### src/rtl/control_sequencer.sv
// Instruction sequencer for a single-bus datapath: fetch (T0-T2), register ALU execute
// (T3-T5), halt on opcode 11011. Strobes are a Moore decode of the state and the held IR.
//
// state | meaning
// IDLE  | waiting for run
// T0    | PC to MAR, PC increment into Z
// T1    | Z to PC, memory read into MDR
// T2    | MDR to IR
// T3    | Rb to Y, decode opcode
// T4    | Rc (or nothing for neg) through ALU into Z
// T5    | Z to Ra, instruction done
// HALT  | stopped until clear
module control_sequencer (
    input  logic        Clock,
    input  logic        clear,
    input  logic        run,
    input  logic [31:0] IR,
    output logic        PCout,
    output logic        MARin,
    output logic        IncPC,
    output logic        Zin_low,
    output logic        Zlowout,
    output logic        PCin,
    output logic        Read,
    output logic        MDRin,
    output logic        MDRout,
    output logic        IRin,
    output logic        Yin,
    output logic [15:0] Rout,
    output logic [15:0] Rin,
    output logic [3:0]  operation,
    output logic        done,
    output logic        halted,
    output logic        illegal
);

    typedef enum logic [2:0] {
        IDLE = 3'd0,
        T0   = 3'd1,
        T1   = 3'd2,
        T2   = 3'd3,
        T3   = 3'd4,
        T4   = 3'd5,
        T5   = 3'd6,
        HALT = 3'd7
    } state_t;

    localparam logic [4:0] OPC_HALT = 5'b11011;

    state_t     state;
    logic [4:0] opcode;
    logic [3:0] ra, rb, rc;
    logic [3:0] alu_code;
    logic       alu_legal;
    logic       two_operand;

    assign opcode = IR[31:27];
    assign ra     = IR[26:23];
    assign rb     = IR[22:19];
    assign rc     = IR[18:15];

    always_comb begin
        alu_legal   = 1'b1;
        two_operand = 1'b1;
        alu_code    = 4'b0000;
        case (opcode)
            5'b00011: alu_code = 4'b0011;
            5'b00100: alu_code = 4'b0100;
            5'b00101: alu_code = 4'b1010;
            5'b00110: alu_code = 4'b1011;
            5'b10001: begin
                alu_code    = 4'b1111;
                two_operand = 1'b0;
            end
            default: alu_legal = 1'b0;
        endcase
    end

    always_ff @(posedge Clock) begin
        if (clear) begin
            state <= IDLE;
        end else begin
            case (state)
                IDLE: if (run) state <= T0;
                T0:   state <= T1;
                T1:   state <= T2;
                T2:   state <= T3;
                T3: begin
                    if (opcode == OPC_HALT) state <= HALT;
                    else if (alu_legal)     state <= T4;
                    else if (run)           state <= T0;
                    else                    state <= IDLE;
                end
                T4:   state <= T5;
                T5:   state <= run ? T0 : IDLE;
                HALT: state <= HALT;
                default: state <= IDLE;
            endcase
        end
    end

    // IR is only consulted from T3 on, where it is guaranteed stable.
    always_comb begin
        PCout     = 1'b0;
        MARin     = 1'b0;
        IncPC     = 1'b0;
        Zin_low   = 1'b0;
        Zlowout   = 1'b0;
        PCin      = 1'b0;
        Read      = 1'b0;
        MDRin     = 1'b0;
        MDRout    = 1'b0;
        IRin      = 1'b0;
        Yin       = 1'b0;
        Rout      = 16'h0000;
        Rin       = 16'h0000;
        operation = 4'b0000;
        done      = 1'b0;
        halted    = 1'b0;
        illegal   = 1'b0;
        case (state)
            T0: begin
                PCout   = 1'b1;
                MARin   = 1'b1;
                IncPC   = 1'b1;
                Zin_low = 1'b1;
            end
            T1: begin
                Zlowout = 1'b1;
                PCin    = 1'b1;
                Read    = 1'b1;
                MDRin   = 1'b1;
            end
            T2: begin
                MDRout = 1'b1;
                IRin   = 1'b1;
            end
            T3: begin
                Rout[rb] = 1'b1;
                Yin      = 1'b1;
                illegal  = !alu_legal && (opcode != OPC_HALT);
            end
            T4: begin
                if (two_operand) Rout[rc] = 1'b1;
                operation = alu_code;
                Zin_low   = 1'b1;
            end
            T5: begin
                Zlowout = 1'b1;
                Rin[ra] = 1'b1;
                done    = 1'b1;
            end
            HALT: halted = 1'b1;
            default: ;
        endcase
    end

endmodule

### config.mk
export PLATFORM = ihp-sg13g2
export DESIGN_NAME = control_sequencer
export DESIGN_NICKNAME = d
export VERILOG_FILES = /design/src/rtl/control_sequencer.sv
export SDC_FILE = /design/constraint.sdc
export NUM_CORES = 1
export LEC_CHECK = 0
export ABC_AREA = 0
export BUFFER_PORTS_ARGS = -buffer_cell sg13g2_buf_4
export CORE_AREA = 20 20 83 86
export DETAILED_ROUTE_END_ITERATION = 10
export DIE_AREA = 0 0 103 106
export PLACE_DENSITY = 0.77
export SLEW_MARGIN = 20
export SYNTH_ARGS = -nofsm -noshare
export SYNTH_HDL_FRONTEND = slang
export SYNTH_SLANG_ARGS = --single-unit
### constraint.sdc
create_clock -name Clock -period 1.2 [get_ports Clock]
set_input_delay 0.18 -clock Clock [delete_from_list [all_inputs] [get_ports Clock]]
set_output_delay 0.18 -clock Clock [all_outputs]
set_load 0.01 [all_outputs]
### ihp-sg13g2_excerpts/config.mk
# Excerpt of ihp-sg13g2/config.mk
# A value set with ?= is a default, which the design's own settings replace.
export DONT_USE_CELLS += \
sg13g2_lgcp_1 \
sg13g2_sighold \
sg13g2_slgcp_1 \
sg13g2_dfrbp_2
export IO_PLACER_V ?= Metal2
export IO_PLACER_H ?= Metal3
export CORE_MARGIN ?= 17.5
export PLACE_DENSITY ?= 0.65
export MIN_ROUTING_LAYER    ?= Metal2
export MAX_ROUTING_LAYER    ?= Metal5
### ihp-sg13g2_excerpts/tech.lef
# Excerpt of ihp-sg13g2/lef/sg13g2_tech.lef
LAYER Metal2
  TYPE ROUTING ;
  DIRECTION VERTICAL ;
  PITCH 0.48 ;
  WIDTH 0.20 ;
END Metal2
LAYER Metal3
  TYPE ROUTING ;
  DIRECTION HORIZONTAL ;
  PITCH 0.42 ;
  WIDTH 0.20 ;
END Metal3
LAYER Metal4
  TYPE ROUTING ;
  DIRECTION VERTICAL ;
  PITCH 0.48 ;
  WIDTH 0.20 ;
END Metal4
LAYER Metal5
  TYPE ROUTING ;
  DIRECTION HORIZONTAL ;
  PITCH 0.42 ;
  WIDTH 0.20 ;
END Metal5
# Excerpt of ihp-sg13g2/lef/sg13g2_stdcell.lef
SITE CoreSite
  CLASS CORE ;
  SIZE 0.48 BY 3.78 ;
END CoreSite
### ihp-sg13g2_excerpts/setRC.tcl
# Excerpt of ihp-sg13g2/setRC.tcl
# Resistance in kohm and capacitance in pF, per um of wire. Final timing uses extracted values instead.
set_layer_rc -layer Metal2 -resistance 2.53519E-03 -capacitance 1.69121E-04
set_layer_rc -layer Metal3 -resistance 1.54329E-03 -capacitance 1.82832E-04
set_layer_rc -layer Metal4 -resistance 6.31424E-04 -capacitance 1.66454E-04
set_layer_rc -layer Metal5 -resistance 6.84051E-04 -capacitance 8.57431E-05
set_wire_rc -signal -resistance 2.07259E-03 -capacitance 1.73072E-04
set_wire_rc -clock -resistance 2.48603E-03 -capacitance 1.44812E-04
### ihp-sg13g2_excerpts/cells.lib
/* Parts of the Liberty data used for synthesis and timing (excerpt, values as in the source).
   Cells: for some kinds of gate, the type with the most instances after synthesis of run 1. It also
   covers part of the worst setup path after layout of run 1. Some of that path's arcs have their
   delay table, with only the index points near the path's slews and loads. Where several tables fit
   an arc's edges, the slowest sets its delay; tables that set no delay on this path are left out.
   Everything else is left out. */
/* ihp-sg13g2/lib/sg13g2_stdcell_typ_1p20V_25C.lib */
library (sg13g2_stdcell_typ_1p20V_25C) {
  delay_model : table_lookup;
  capacitive_load_unit (1,pf);
  leakage_power_unit : "1pW";
  time_unit : "1ns";
  voltage_unit : "1V";
  nom_temperature : 25;
  nom_voltage : 1.2;
  operating_conditions (sg13g2_stdcell_typ_1p20V_25C) {
    process : 1;
    temperature : 25;
    voltage : 1.2;
  }
  lu_table_template (TIMING_DELAY_7x7ds1) {
    variable_1 : input_net_transition;
    variable_2 : total_output_net_capacitance;
  }
  cell (sg13g2_buf_4) {
    area : 14.5152;
    pin (X) {
      direction : "output";
      function : "A";
      timing () {
        related_pin : "A";
        timing_sense : positive_unate;
        timing_type : combinational;
        cell_rise (TIMING_DELAY_7x7ds1) {
          index_1 ("0.0186, 0.0966, 0.174");
          index_2 ("0.001, 0.0936");
          values ( \
            "0.0708627, 0.146472", \
            "0.112562, 0.189354", \
            "0.142069, 0.221334" \
          );
        }
      }
    }
    pin (A) {
      direction : "input";
      capacitance : 0.00370215;
    }
  }
  cell (sg13g2_dfrbpq_2) {
    area : 50.8032;
    pin (Q) {
      direction : "output";
      function : "IQ";
      timing () {
        related_pin : "CLK";
        timing_sense : non_unate;
        timing_type : rising_edge;
        cell_fall (TIMING_DELAY_7x7ds1) {
          index_1 ("0.0186, 0.0966");
          index_2 ("0.001, 0.0468");
          values ( \
            "0.166796, 0.229169", \
            "0.204373, 0.266674" \
          );
        }
      }
    }
    pin (CLK) {
      direction : "input";
      capacitance : 0.00277906;
    }
    pin (D) {
      direction : "input";
      capacitance : 0.00142328;
    }
    pin (RESET_B) {
      direction : "input";
      capacitance : 0.00513072;
    }
    ff (IQ,IQN) {
      clear : "RESET_B'";
      clocked_on : "CLK";
      next_state : "D";
    }
  }
  cell (sg13g2_inv_1) {
    area : 5.4432;
    cell_leakage_power : 63.0032;
    pin (Y) {
      direction : "output";
      function : "!(A)";
    }
    pin (A) {
      direction : "input";
      capacitance : 0.00286745;
    }
  }
  cell (sg13g2_nand2_1) {
    area : 7.2576;
    cell_leakage_power : 81.2456;
    pin (Y) {
      direction : "output";
      function : "!(A*B)";
    }
    pin (A) {
      direction : "input";
      capacitance : 0.00288593;
    }
    pin (B) {
      direction : "input";
      capacitance : 0.00297812;
    }
  }
  cell (sg13g2_nand2b_2) {
    area : 14.5152;
    pin (Y) {
      direction : "output";
      function : "!(!A_N*B)";
      timing () {
        related_pin : "A_N";
        timing_sense : positive_unate;
        timing_type : combinational;
        cell_fall (TIMING_DELAY_7x7ds1) {
          index_1 ("0.0186, 0.0966");
          index_2 ("0.001, 0.0468");
          values ( \
            "0.0842136, 0.188233", \
            "0.122387, 0.226631" \
          );
        }
      }
    }
    pin (A_N) {
      direction : "input";
      capacitance : 0.00219968;
    }
    pin (B) {
      direction : "input";
      capacitance : 0.00561566;
    }
  }
  cell (sg13g2_nor2_1) {
    area : 7.2576;
    cell_leakage_power : 82.9235;
    pin (Y) {
      direction : "output";
      function : "!(A+B)";
    }
    pin (A) {
      direction : "input";
      capacitance : 0.00304068;
    }
    pin (B) {
      direction : "input";
      capacitance : 0.00291906;
    }
  }
  cell (sg13g2_nor4_2) {
    area : 21.7728;
    pin (Y) {
      direction : "output";
      function : "!(A+B+C+D)";
      timing () {
        related_pin : "D";
        timing_sense : negative_unate;
        timing_type : combinational;
        cell_rise (TIMING_DELAY_7x7ds1) {
          index_1 ("0.0186, 0.0966, 0.174");
          index_2 ("0.001, 0.0468");
          values ( \
            "0.0622659, 0.339914", \
            "0.0865372, 0.365531", \
            "0.10441, 0.392836" \
          );
        }
      }
    }
    pin (A) {
      direction : "input";
      capacitance : 0.00575888;
    }
    pin (B) {
      direction : "input";
      capacitance : 0.00571716;
    }
    pin (C) {
      direction : "input";
      capacitance : 0.00567206;
    }
    pin (D) {
      direction : "input";
      capacitance : 0.00553397;
    }
  }
  cell (sg13g2_o21ai_1) {
    area : 9.072;
    cell_leakage_power : 126.64;
    pin (Y) {
      direction : "output";
      function : "!((A1+A2)*B1)";
      timing () {
        related_pin : "B1";
        timing_sense : negative_unate;
        timing_type : combinational;
        when : "(!A1 * A2)";
        cell_rise (TIMING_DELAY_7x7ds1) {
          index_1 ("0.0186, 0.0966");
          index_2 ("0.001, 0.0234, 0.039");
          values ( \
            "0.0262113, 0.103863, 0.156151", \
            "0.049992, 0.147256, 0.200681" \
          );
        }
      }
    }
    pin (A1) {
      direction : "input";
      capacitance : 0.00337155;
    }
    pin (A2) {
      direction : "input";
      capacitance : 0.0033406;
    }
    pin (B1) {
      direction : "input";
      capacitance : 0.00320963;
    }
  }
}
# ---- Word level (Yosys, flattened, before mapping)
# Cells that the tools add are included.
dict set report classes {
  magnitude_cmp 6
  eq_ne 15
  muxes 26
  reduce_logical 9
}
# operator n
set op_table {}
lappend op_table {{16-bit two-way mux} 2}
lappend op_table {{16-bit one-hot mux with 2 select lines} 1}
lappend op_table {{3-bit one-hot mux with 8 select lines} 1}
lappend op_table {{4-bit one-hot mux with 5 select lines} 1}
lappend op_table {{5-bit by 3-bit equality test with 1-bit output (second input constant)} 3}
lappend op_table {{4-bit by 5-bit less-than comparator with 1-bit output (second input constant)} 3}
lappend op_table {{1-bit two-way mux} 14}
lappend op_table {{1-bit demux with 4-bit select} 3}
lappend op_table {{3-bit equality test (second input constant)} 4}
lappend op_table {{4-bit by 1-bit >= comparator with 1-bit output (second input constant)} 3}
lappend op_table {{5-bit equality test (second input constant)} 2}
lappend op_table {{3-bit two-way mux} 3}
lappend op_table {{3-bit by 2-bit equality test with 1-bit output (second input constant)} 2}
lappend op_table {{5-bit by 2-bit equality test with 1-bit output (second input constant)} 1}
lappend op_table {{5-bit != test (second input constant)} 1}
lappend op_table {{5-bit OR reduction} 1}
lappend op_table {{1-bit logical AND} 4}
lappend op_table {{4-bit two-way mux} 1}
lappend op_table {{2-bit OR reduction} 2}
lappend op_table {{3-bit by 1-bit equality test with 1-bit output (second input constant)} 1}
lappend op_table {{3-bit logical NOT} 1}
lappend op_table {{2-bit != test (second input constant)} 1}
lappend op_table {{1-bit logical NOT} 1}
dict set report totals {
  ff_bits 3
  inputBits 35
  out_inout_bits 50
}

# ---- Longest topological paths before layout
# Gate-level depths: netlist of run 1.
dict set report depth {
  depth_word 6
  depth_mapped 5
}

# ---- Worst setup path before layout of run 1
# OpenSTA, ideal clock, no wires.
dict set report synth_path {
  path_kind {register to output}
  start {reg state[0]}
  end {out MARin}
  arrival_ps 778
  t_required_ps 1020
  setup_slack_ps 242
  path_stages_with_launch 5
  cell_sequence {dfrbpq_1 > buf_2 > inv_1 > nor3_1 > buf_1}
}
dict set report synth_via {
  elab_chain_len 2
}
# element line_no
set synth_lines {}
lappend synth_lines {{start: declaration} 50} ;# state_t state;
lappend synth_lines {{start signal: assignment} 95} ;# T5: state <= run ? T0 : IDLE;
lappend synth_lines {{3-bit by 1-bit equality test with 1-bit output} -}
lappend synth_lines {{1-bit two-way mux} -}
lappend synth_lines {{end: declaration} 19} ;# output logic MARin,
# No other way between the ends.

# ---- Worst setup path after layout of run 1
dict set report layout_path {
  start {reg state[1]}
  end {out Rout[0]}
}
dict set report layout_via {
  elab_chain_len 2
  word_cells_on_any_way 3
  classes_between {eq/ne (2); mux (1)}
}
# element line_no
set layout_lines {}
lappend layout_lines {{3-bit equality test} 121} ;# case (state)
lappend layout_lines {{16-bit one-hot mux with 2 select lines (*)} 121}
lappend layout_lines {{end: declaration} 29} ;# output logic [15:0] Rout,
# Every way passes the cells marked *; elsewhere a longest branch is shown, timed or not.

# ---- Cells and area after synthesis of run 1, for the excerpt's cell types
# lib_cell n area_um2
set synth_cells_by_type {}
lappend synth_cells_by_type {o21ai_1 20 181.4}
lappend synth_cells_by_type {nand2_1 20 145.2}
lappend synth_cells_by_type {nor2_1 18 130.6}
lappend synth_cells_by_type {inv_1 8 43.5}
lappend synth_cells_by_type {nor4_2 4 87.1}
lappend synth_cells_by_type {nand2b_2 1 14.5}
lappend synth_cells_by_type {{other types (23)} 75 896.3}
lappend synth_cells_by_type {{all cells} 146 1498.7}

# ---- Slew, load and delay along the final worst setup path of run 1
# With extracted wires. A load is pins plus wire; the timer also models wire resistance, so a delay can differ from the table's value at that load.
dict set report layout_launch {
  path_kind {register to output}
  launch_clock_arrival_ns 0.1329
}
# lib_cell pins edge_in_out wire_delay_in_ns input_transition_ns load_pF arc_delay_ns out_arrival_ns
set layout_arcs {}
lappend layout_arcs {dfrbpq_2 {CLK to Q} {rise to fall} 0.0000 0.0282 0.0282 0.2082 0.3411}
lappend layout_arcs {nand2b_2 {A_N to Y} {fall to fall} 0.0006 0.0558 0.0330 0.1747 0.5163}
lappend layout_arcs {nor4_2 {D to Y} {fall to rise} 0.0004 0.1158 0.0139 0.1704 0.6871}
lappend layout_arcs {buf_2 {A to X} {rise to rise} 0.0001 0.1784 0.0146 0.1403 0.8275}
lappend layout_arcs {nand2_1 {B to Y} {rise to fall} 0.0002 0.0458 0.0042 0.0575 0.8852}
lappend layout_arcs {o21ai_1 {B1 to Y} {fall to rise} 0.0000 0.0595 0.0074 0.0636 0.9489}
lappend layout_arcs {buf_4 {A to X} {rise to rise} 0.0001 0.1124 0.0157 0.1308 1.0798}
dict set report layout_path_end {
  arrival_ns 1.0800
  t_required_ns 1.0200
  setup_slack_ns -0.0600
}

==> results.yml, run 1 <==
setup_path:
  cp_data_required_time_ns: 1.02
  cp_max_fo: 7
  path_buf_inv: 2
  slowest_stage: "dfrbpq_2"
  arrival_ns: 1.08
  crit_path_end_kind: "output port"
  path_cells: "nand2b_2 -> nor4_2 -> buf_2 -> nand2_1 -> o21ai_1 -> buf_4"
  critical_path_class: "register to output port"
  cpLargestDelayFamily: "simple AND/OR/NAND/NOR gates"
  startpoint_type: "register"
  max_stage_delay_ns: 0.21
sta:
  finalSetupViolations: 15
  timing.slew.headroom_pct: 90.8
  drv_fanout: 0
  final.period_utilization_pct: 105
  worstMarginPinSlew_ns: 0.230
  finalHoldViolCount: 0
  skew_ns: 0.000759
  period_minus_slack_ns: 1.26
  fmax_mhz: 794
  setup-tns-final_ns: -0.235
  drv_slew: 0
  rsz0062_at_grt: "true"
  worst_slack_ns: -0.0600
detailed_routing:
  wl_per_cell_um: 24.5
  drt-total-wl_um: 5810
  dr.pass1.iters: 4
  vias: 1333
  ant_nets: 0
  viasPerCell: 5.62
  drc: 0
  first_iter_violations: 87
floorplan:
  die_width_um: 103
  rows: 16
  die_y_um: 106
  start_util_pct: 39.7
  die_area_um2: 10900
  coreArea_um2: 3770
  io_pins: 85
  nWellTaps: 0
run:
  maxCapViolations: 0
clock_network:
  clk_pin_slew_ns: 0.03
  cts_root_buf: "buf_2"
  clock_sinks: 3
  cts_tree: "done"
  cts_buffers: 3
  clock_latency_ns: 0.13
  cts_buffer_depth: 2
  htreeDepth: 1
  hold_buffers: 0
global_routing:
  overflow: 0
  grt_pass1_wl_um: 8140
  antenna_found_initial: 0
  grt_pass1_vias: 1227
  grt_max_degree: 9
  globalRouteTotalUtil_pct: 6.68
layout:
  seqCellArea_um2: 152
  syn2layout_area_growth_pct: 85.1
  drive_above_1_share_pct: 45.1
  largest_reg_flops: 3
  fillCellCount: 187
  top_register: "state"
  mostFrequentLayoutCells: "buf_4 (68), o21ai_1 (20), nand2_1 (18), buf_1 (18)"
  multi_input_area_um2: 1280
  antenna_cells: 0
  fin_area_um2: 2770
  reg_top3: "state: 3 flops"
  nets: 273
  layout_commonest_cell: "buf_4"
  final_cell_count_no_fill: 237
power_and_ir_drop:
  clkPwrFrac_pct: 18.5
  p_int_uw: 304
  power_leakage_uw: 0.0896
  combPwrFrac_pct: 47.1
  peakVddDrop_mv: 2.42
  power_frac_seq_pct: 34.4
  power_density_nw_per_um2: 161
  total_power_uw: 448
  p_sw_share_pct: 32.0
  power.switching_uw: 143
logic_synthesis:
  seq_area_frac_synth_pct: 9.81
  synthCells: 146
  synth_cell_type_count: 29
  syn_area_per_cell_um2: 10.3
  synth-seq-cells: 3
  ys_warn_count: 1
  syn-cell-area_um2: 1500
place:
  routabilityCongestion: 0.540
  place.port_buffers: 69
  dp.cells: 214
  place_area_um2: 2460
  post-dp-hpwl_um: 4720
run_status:
  status: "finished, violations left"
  violations: "setup timing"
min_path:
  hp-class: "primary input to register"
==> worst register-to-register path, stage by stage (launching register included) <==
cell	delay, ns
dfrbpq_2	0.22
buf_1	0.13
xnor2_1	0.12
and2_1	0.12
o21ai_1	0.07
o21ai_1	0.04
==> final cells by class <==
cell class	count	share of cell area, %
clock inverters	1	0.196
multi-input cells	125	46.0
inverters	8	1.57
clock buffers	3	0.981
flip-flops and latches	3	5.49
tie cells	3	0.785
repair buffers	94	45.0
==> Yosys cell counts <==
| master | instances | area (µm²) |
|---|---|---|
| nor3_1 | 6 | 54.4 |
| nor2b_2 | 1 | 12.7 |
| nor4_2 | 4 | 87.1 |
| dfrbpq_1 | 3 | 147 |
| nor2_1 | 18 | 131 |
| a21oi_1 | 5 | 45.4 |
| nor3_2 | 1 | 16.3 |
| xnor2_1 | 2 | 29.0 |
| tiehi | 1 | 7.26 |
| nor2b_1 | 12 | 109 |
| nand2_1 | 20 | 145 |
| nand4_1 | 4 | 43.5 |
| and3_1 | 2 | 25.4 |
| nand2b_2 | 1 | 14.5 |
| or3_1 | 3 | 38.1 |
| a21o_1 | 1 | 12.7 |
| buf_8 | 2 | 47.2 |
| nand3_1 | 8 | 72.6 |
| buf_2 | 2 | 18.1 |
| nand2b_1 | 3 | 27.2 |
| o21ai_1 | 20 | 181 |
| xor2_1 | 1 | 14.5 |
| a22oi_1 | 1 | 10.8 |
| nor4_1 | 1 | 10.9 |
| and2_1 | 3 | 27.2 |
| inv_1 | 8 | 43.5 |
| nand3b_1 | 5 | 63.5 |
| or2_1 | 3 | 27.2 |
| buf_1 | 5 | 36.3 |
==> final timing paths <==
check             startpoint       end  slack [ns]  depth (start not counted)
hold / removal         clear  state[1]        0.30                          4
setup reg to reg    state[2]  state[0]        0.36                          5
hold reg to reg     state[0]  state[2]        0.42                          3
setup / recovery    state[1]   Rout[0]       -0.06                          6
==> cell families (layout without fill, tap and decap cells) <==
| logic type | count (synthesis) | count (layout) | share of synthesized area (%) |
|---|---|---|---|
| AND/OR/NAND/NOR | 95 | 95 | 60.4 |
| XOR/XNOR | 3 | 3 | 2.91 |
| buffers and inverters | 17 | 106 | 9.69 |
| flip-flops | 3 | 3 | 9.81 |
| AO/OA/AOI/OAI | 27 | 27 | 16.7 |
| other | 1 | 3 | 0.484 |
==> repair_timing <==
action                                  in CTS  in global routing
setup buffers                                9                 10
gates cloned                                 0                  0
resized for setup                            7                 21
endpoints found under the setup margin      35                 32
pin swaps                                    5                 12
==> metal layers <==
metal	GRT usage (%)	routed length [µm]	vias to the layer above
Metal4	0	179	0
Metal5	0	0	-
Metal1	-	-	677
Metal2	19.4	3460	613
Metal3	8.95	2180	43
==> stage by stage <==
stage          setup slack (ns)  hold slack (ns)  util [%]
2_1_floorplan             0.242            0.330         -
3_3_place_gp             0.0339            0.377      65.3
3_5_place_dp            0.00832            0.382      65.3
4_1_cts                -0.00702            0.293      68.8
5_1_grt                  -0.137            0.312      73.5
6_report                -0.0600            0.295      73.5
==> power groups by stage <==
stage                     clock, µW  combinational (µW)  sequential [µW]
after detailed placement          0                 186              154
final                          82.6                 211              154
after global placement            0                 180              153
after global routing           94.3                 227              155
after CTS                      85.6                 196              154
after floorplan                   0                97.4              150
Power figures use the tool's default switching activity.
==> run 2: changes to the inputs <==
--- a/config.mk
+++ b/config.mk
@@ -6,11 +6,13 @@
 export NUM_CORES = 1
 export LEC_CHECK = 0
 export ABC_AREA = 0
-export BUFFER_PORTS_ARGS = -buffer_cell sg13g2_buf_4
-export CORE_AREA = 20 20 83 86
+export BUFFER_PORTS_ARGS = -buffer_cell sg13g2_buf_2
+export CELL_PAD_IN_SITES_DETAIL_PLACEMENT = 0
+export CELL_PAD_IN_SITES_GLOBAL_PLACEMENT = 2
+export CORE_MARGIN = 20
+export CORE_UTILIZATION = 19
 export DETAILED_ROUTE_END_ITERATION = 10
-export DIE_AREA = 0 0 103 106
-export PLACE_DENSITY = 0.77
+export PLACE_DENSITY_LB_ADDON = 0.1
 export SLEW_MARGIN = 20
 export SYNTH_ARGS = -nofsm -noshare
 export SYNTH_HDL_FRONTEND = slang
==> results.yml, run 2 (same netlist as run 1, synthesis figures left out) <==
setup_path:
  startpoint_type: "register"
  cp_data_required_time_ns: 1.02
  crit_path_end_kind: "output port"
  cp_max_fo: 5
  critical_path_class: "register to output port"
  arrival_ns: 1.02
detailed_routing:
  ant_nets: 0
  drt-metal2-wl_um: 3420
  wl_metal4_um: 1
  first_iter_violations: 84
  drt-total-wl_um: 5790
  viasPerCell: 5.05
  drc: 0
  dr.pass1.iters: 4
  vias: 1233
  metal3_length_um: 2360
  wl_per_cell_um: 23.7
sta:
  worstMarginPinSlew_ns: 0.200
  drv_fanout: 0
  fmax_mhz: 834
  finalHoldViolCount: 0
  finalSetupViolations: 0
  final.period_utilization_pct: 99.9
  rsz0062_at_grt: "true"
  skew_ns: 0.00111
  setup-tns-final_ns: 0
  period_minus_slack_ns: 1.20
  timing.slew.headroom_pct: 92.0
  drv_slew: 0
power_and_ir_drop:
  power_leakage_uw: 0.309
  power_density_nw_per_um2: 187
  peakVddDrop_mv: 1.75
global_routing:
  overflow: 0
  antenna_found_initial: 0
  grt_pass1_wl_um: 8160
  grt_pass1_vias: 1262
  grt_max_degree: 9
  globalRouteTotalUtil_pct: 4.41
floorplan:
  rows: 22
  die_width_um: 129
  coreArea_um2: 7340
  start_util_pct: 20.4
  die_area_um2: 16600
  io_pins: 85
  die_y_um: 129
  nWellTaps: 0
layout:
  layout_commonest_cell: "buf_2"
  largest_reg_flops: 3
  antenna_cells: 0
  mostFrequentLayoutCells: "buf_2 (74), o21ai_1 (20), buf_1 (20)"
  fillCellCount: 541
  nets: 280
  top_register: "state"
  drive_above_1_share_pct: 48.4
  syn2layout_area_growth_pct: 66.2
  reg_top3: "state: 3 flops"
  fin_area_um2: 2490
place:
  place_area_um2: 2110
  routabilityCongestion: 0.501
  place.port_buffers: 69
  post-dp-hpwl_um: 4790
clock_network:
  cts_buffers: 3
  cts_buffer_depth: 2
  clock_sinks: 3
  cts_root_buf: "buf_4"
  cts_tree: "done"
  htreeDepth: 1
  clk_pin_slew_ns: 0.03
  clock_latency_ns: 0.15
min_path:
  hp-class: "primary input to register"
run:
  maxCapViolations: 0
run_status:
  status: "completed"
-- run 2: cell count changes in the layout (fill, tap and decap cells not counted), sizes merged --
cell / delta
buf: +7
-- run 2: critical path, stage by stage (launching register included) --
cell	delay [ns]
dfrbpq_2	0.19
nand2b_2	0.16
nor4_2	0.18
buf_1	0.12
nand2_1	0.05
o21ai_1	0.05
buf_2	0.11
-- run 2: area by class of cell --
type | instances | area (µm²) | area share, %
inverters | 8 | 43.5 | 1.75
repair buffers | 101 | 918 | 36.9
flip-flops and latches | 3 | 152 | 6.12
tie cells | 3 | 21.8 | 0.874
clock buffers | 3 | 43.5 | 1.75
clock inverters | 1 | 5.44 | 0.218
multi-input cells | 125 | 1310 | 52.4
-- run 2: repair_timing --
| action | in CTS | in global routing |
|---|---|---|
| hold buffers | 0 | 0 |
| setup buffers | 11 | 11 |
| endpoints found under the setup margin | 14 | 37 |
| pin swaps | 9 | 14 |
| gates cloned | 0 | 0 |
| resized for setup | 6 | 23 |
-- run 2: stage by stage --
step                      cells  util [%]  setup slack, ns  total power, µW  hold WS, ns
after CTS                   233      31.2         -0.00237              453        0.252
after global placement      218      28.8           0.0456              313        0.414
after global routing        244      33.9          -0.0796              495        0.279
after detailed placement    218      28.8           0.0261              315        0.415
after floorplan             148         -            0.242              248        0.330
final                       244      33.9          0.00158              465        0.254
-- run 2: worst paths after layout --
kind                               start       end  slack [ns]  cells after the start
worst min-delay path               clear  state[1]        0.25                      4
worst min register to register  state[1]  state[0]        0.38                      3
worst max register to register  state[2]  state[0]        0.20                      6
worst max-delay path            state[1]   Rout[8]       0.002                      6
-- run 2: routing by layer --
metal   track usage [%]  vias to the layer above  part of all wire (%)
Metal5                0                        -                     0
Metal4                0                        0                 0.017
Metal3             6.88                        2                    41
Metal2             11.3                      540                    59
Metal1                -                      691                     -
-- run 2: where the power goes --
part,switching [µW],internal [µW]
Sequential,4.58,146
Clock,35.9,93.1
Combinational,103,81.2
Total,144,321
==> run 3: changes to the inputs <==
--- a/config.mk
+++ b/config.mk
@@ -9,10 +9,10 @@
 export BUFFER_PORTS_ARGS = -buffer_cell sg13g2_buf_2
 export CELL_PAD_IN_SITES_DETAIL_PLACEMENT = 0
 export CELL_PAD_IN_SITES_GLOBAL_PLACEMENT = 2
-export CORE_MARGIN = 20
 export CORE_UTILIZATION = 19
 export DETAILED_ROUTE_END_ITERATION = 10
 export PLACE_DENSITY_LB_ADDON = 0.1
+export REMOVE_ABC_BUFFERS = 1
 export SLEW_MARGIN = 20
 export SYNTH_ARGS = -nofsm -noshare
 export SYNTH_HDL_FRONTEND = slang
==> constraint.sdc (replaced) <==
create_clock -name Clock -period 1.3 [get_ports Clock]
set_input_delay 0.195 -clock Clock [delete_from_list [all_inputs] [get_ports Clock]]
set_output_delay 0.195 -clock Clock [all_outputs]
set_load 0.01 [all_outputs]
==> results.yml, run 3 (same netlist as run 1, synthesis figures left out) <==
run_status:
  status: "completed"
layout:
  layout_commonest_cell: "buf_2"
  largest_reg_flops: 3
  syn2layout_area_growth_pct: 55.3
  reg_top3: "state: 3 flops"
  drive_above_1_share_pct: 42.5
  mostFrequentLayoutCells: "buf_2 (74), o21ai_1 (20), nor2_1 (17), nand2_1 (17), nor2b_1 (11)"
  nets: 269
  antenna_cells: 0
  top_register: "state"
global_routing:
  globalRouteTotalUtil_pct: 4.82
  grt_pass1_vias: 1205
  grt_max_degree: 9
  overflow: 0
  grt_pass1_wl_um: 8320
  antenna_found_initial: 0
sta:
  drv_fanout: 0
  final.period_utilization_pct: 97.1
  period_minus_slack_ns: 1.26
  worstMarginPinSlew_ns: 0.270
  skew_ns: 0.00285
  worst_slack_ns: 0.0372
  rsz0062_at_grt: "true"
  finalSetupViolations: 0
  fmax_mhz: 792
  drv_slew: 0
  timing.slew.headroom_pct: 89.2
  finalHoldViolCount: 0
setup_path:
  arrival_ns: 1.07
  worst-r2r-cell-count: 5
  critical_path_class: "register to output port"
  path_cells: "nand2b_2 -> nor4_2 -> buf_2 -> nand2_1 -> o21ai_1 -> buf_2"
  cp_max_fo: 5
  startpoint_type: "register"
  crit_path_end_kind: "output port"
  slowest_stage: "dfrbpq_2"
  cp_data_required_time_ns: 1.11
  path_common_cell: "buf_2"
  worst-path-stages: 6
  max_stage_delay_ns: 0.20
  cpLargestDelayFamily: "simple AND/OR/NAND/NOR gates"
  path_buf_inv: 2
detailed_routing:
  ant_nets: 0
  first_iter_violations: 66
  wl_per_cell_um: 23.5
  dr.pass1.iters: 4
  viasPerCell: 5.12
  vias: 1193
  drt-total-wl_um: 5480
  drc: 0
floorplan:
  nWellTaps: 0
  die_y_um: 124
  start_util_pct: 19.5
  die_width_um: 124
  coreArea_um2: 7680
  io_pins: 85
  rows: 23
  die_area_um2: 15300
place:
  place.port_buffers: 69
  post-place-ws_ns: 0.0742
  routabilityCongestion: 0.496
  post-dp-hpwl_um: 4630
clock_network:
  cts_root_buf: "buf_4"
  htreeDepth: 1
  clock_latency_ns: 0.16
  cts_tree: "done"
  clock_sinks: 3
  cts_buffers: 3
  clk_pin_slew_ns: 0.03
  hold_buffers: 0
  cts_buffer_depth: 2
min_path:
  min_path_cells: 4
  hp-class: "primary input to register"
power_and_ir_drop:
  power_leakage_uw: 0.340
  power_density_nw_per_um2: 181
  total_power_uw: 421
  peakVddDrop_mv: 3.23
run:
  maxCapViolations: 0
run 3: area by class of cell:
cell class | count | area, µm²
inverter | 8 | 43.5
clock inverter | 1 | 5.44
multi-input combinational | 125 | 1230
tie | 3 | 21.8
fill | 563 | 5350
clock buffer | 3 | 43.5
timing repair buffer | 90 | 831
sequential | 3 | 151
run 3: path summary, 6_finish.rpt:
kind	from	endpoint	slack (ns)
max	state[1]	Rout[5]	0.04
min	clear	state[0]	0.28
max reg2reg	state[0]	state[0]	0.42
min reg2reg	state[1]	state[0]	0.38
run 3: metrics by stage:
step / util (%) / hold WS (ns) / cells / TNS [ns] / cell area, µm²
after floorplan: - / 0.345 / 139 / 0 / 1410
after global placement: 27.1 / 0.426 / 214 / 0 / 2080
after detailed placement: 27.1 / 0.423 / 214 / 0 / 2080
after CTS: 28.1 / 0.280 / 220 / 0 / 2160
after global routing: 30.3 / 0.288 / 233 / -0.112 / 2330
final: 30.3 / 0.283 / 233 / 0 / 2330
run 3: power by group:
| part | internal [µW] | total, µW | switching, µW |
|---|---|---|---|
| Sequential | 134 | 140 | 5.23 |
| Clock | 86.0 | 120 | 33.9 |
| Combinational | 71.6 | 161 | 89.4 |
run 3: worst reg2reg max path, delay by kind of cell (launching register included):
kind                      cells  stage delay, ns
xor gates and xnor gates      1            0.13
DFF                           1            0.23
AOI/OAI and AO/OA             2            0.10
buffers and inverters         1            0.17
and+or+nand+nor               1            0.11
run 3: what timing repair did:
item | 4_1_cts | 5_1_grt
resized for setup | 1 | 11
pin swaps | 4 | 9
setup buffers | 2 | 13
setup endpoints to repair | 8 | 29
run 3: per-layer routing:
metal	wire length, µm	vias to the layer above	track usage (%)
Metal4	25	0	0
Metal3	2030	8	6.54
Metal1	-	667	-
Metal2	3420	518	13.7
Metal5	0	-	0
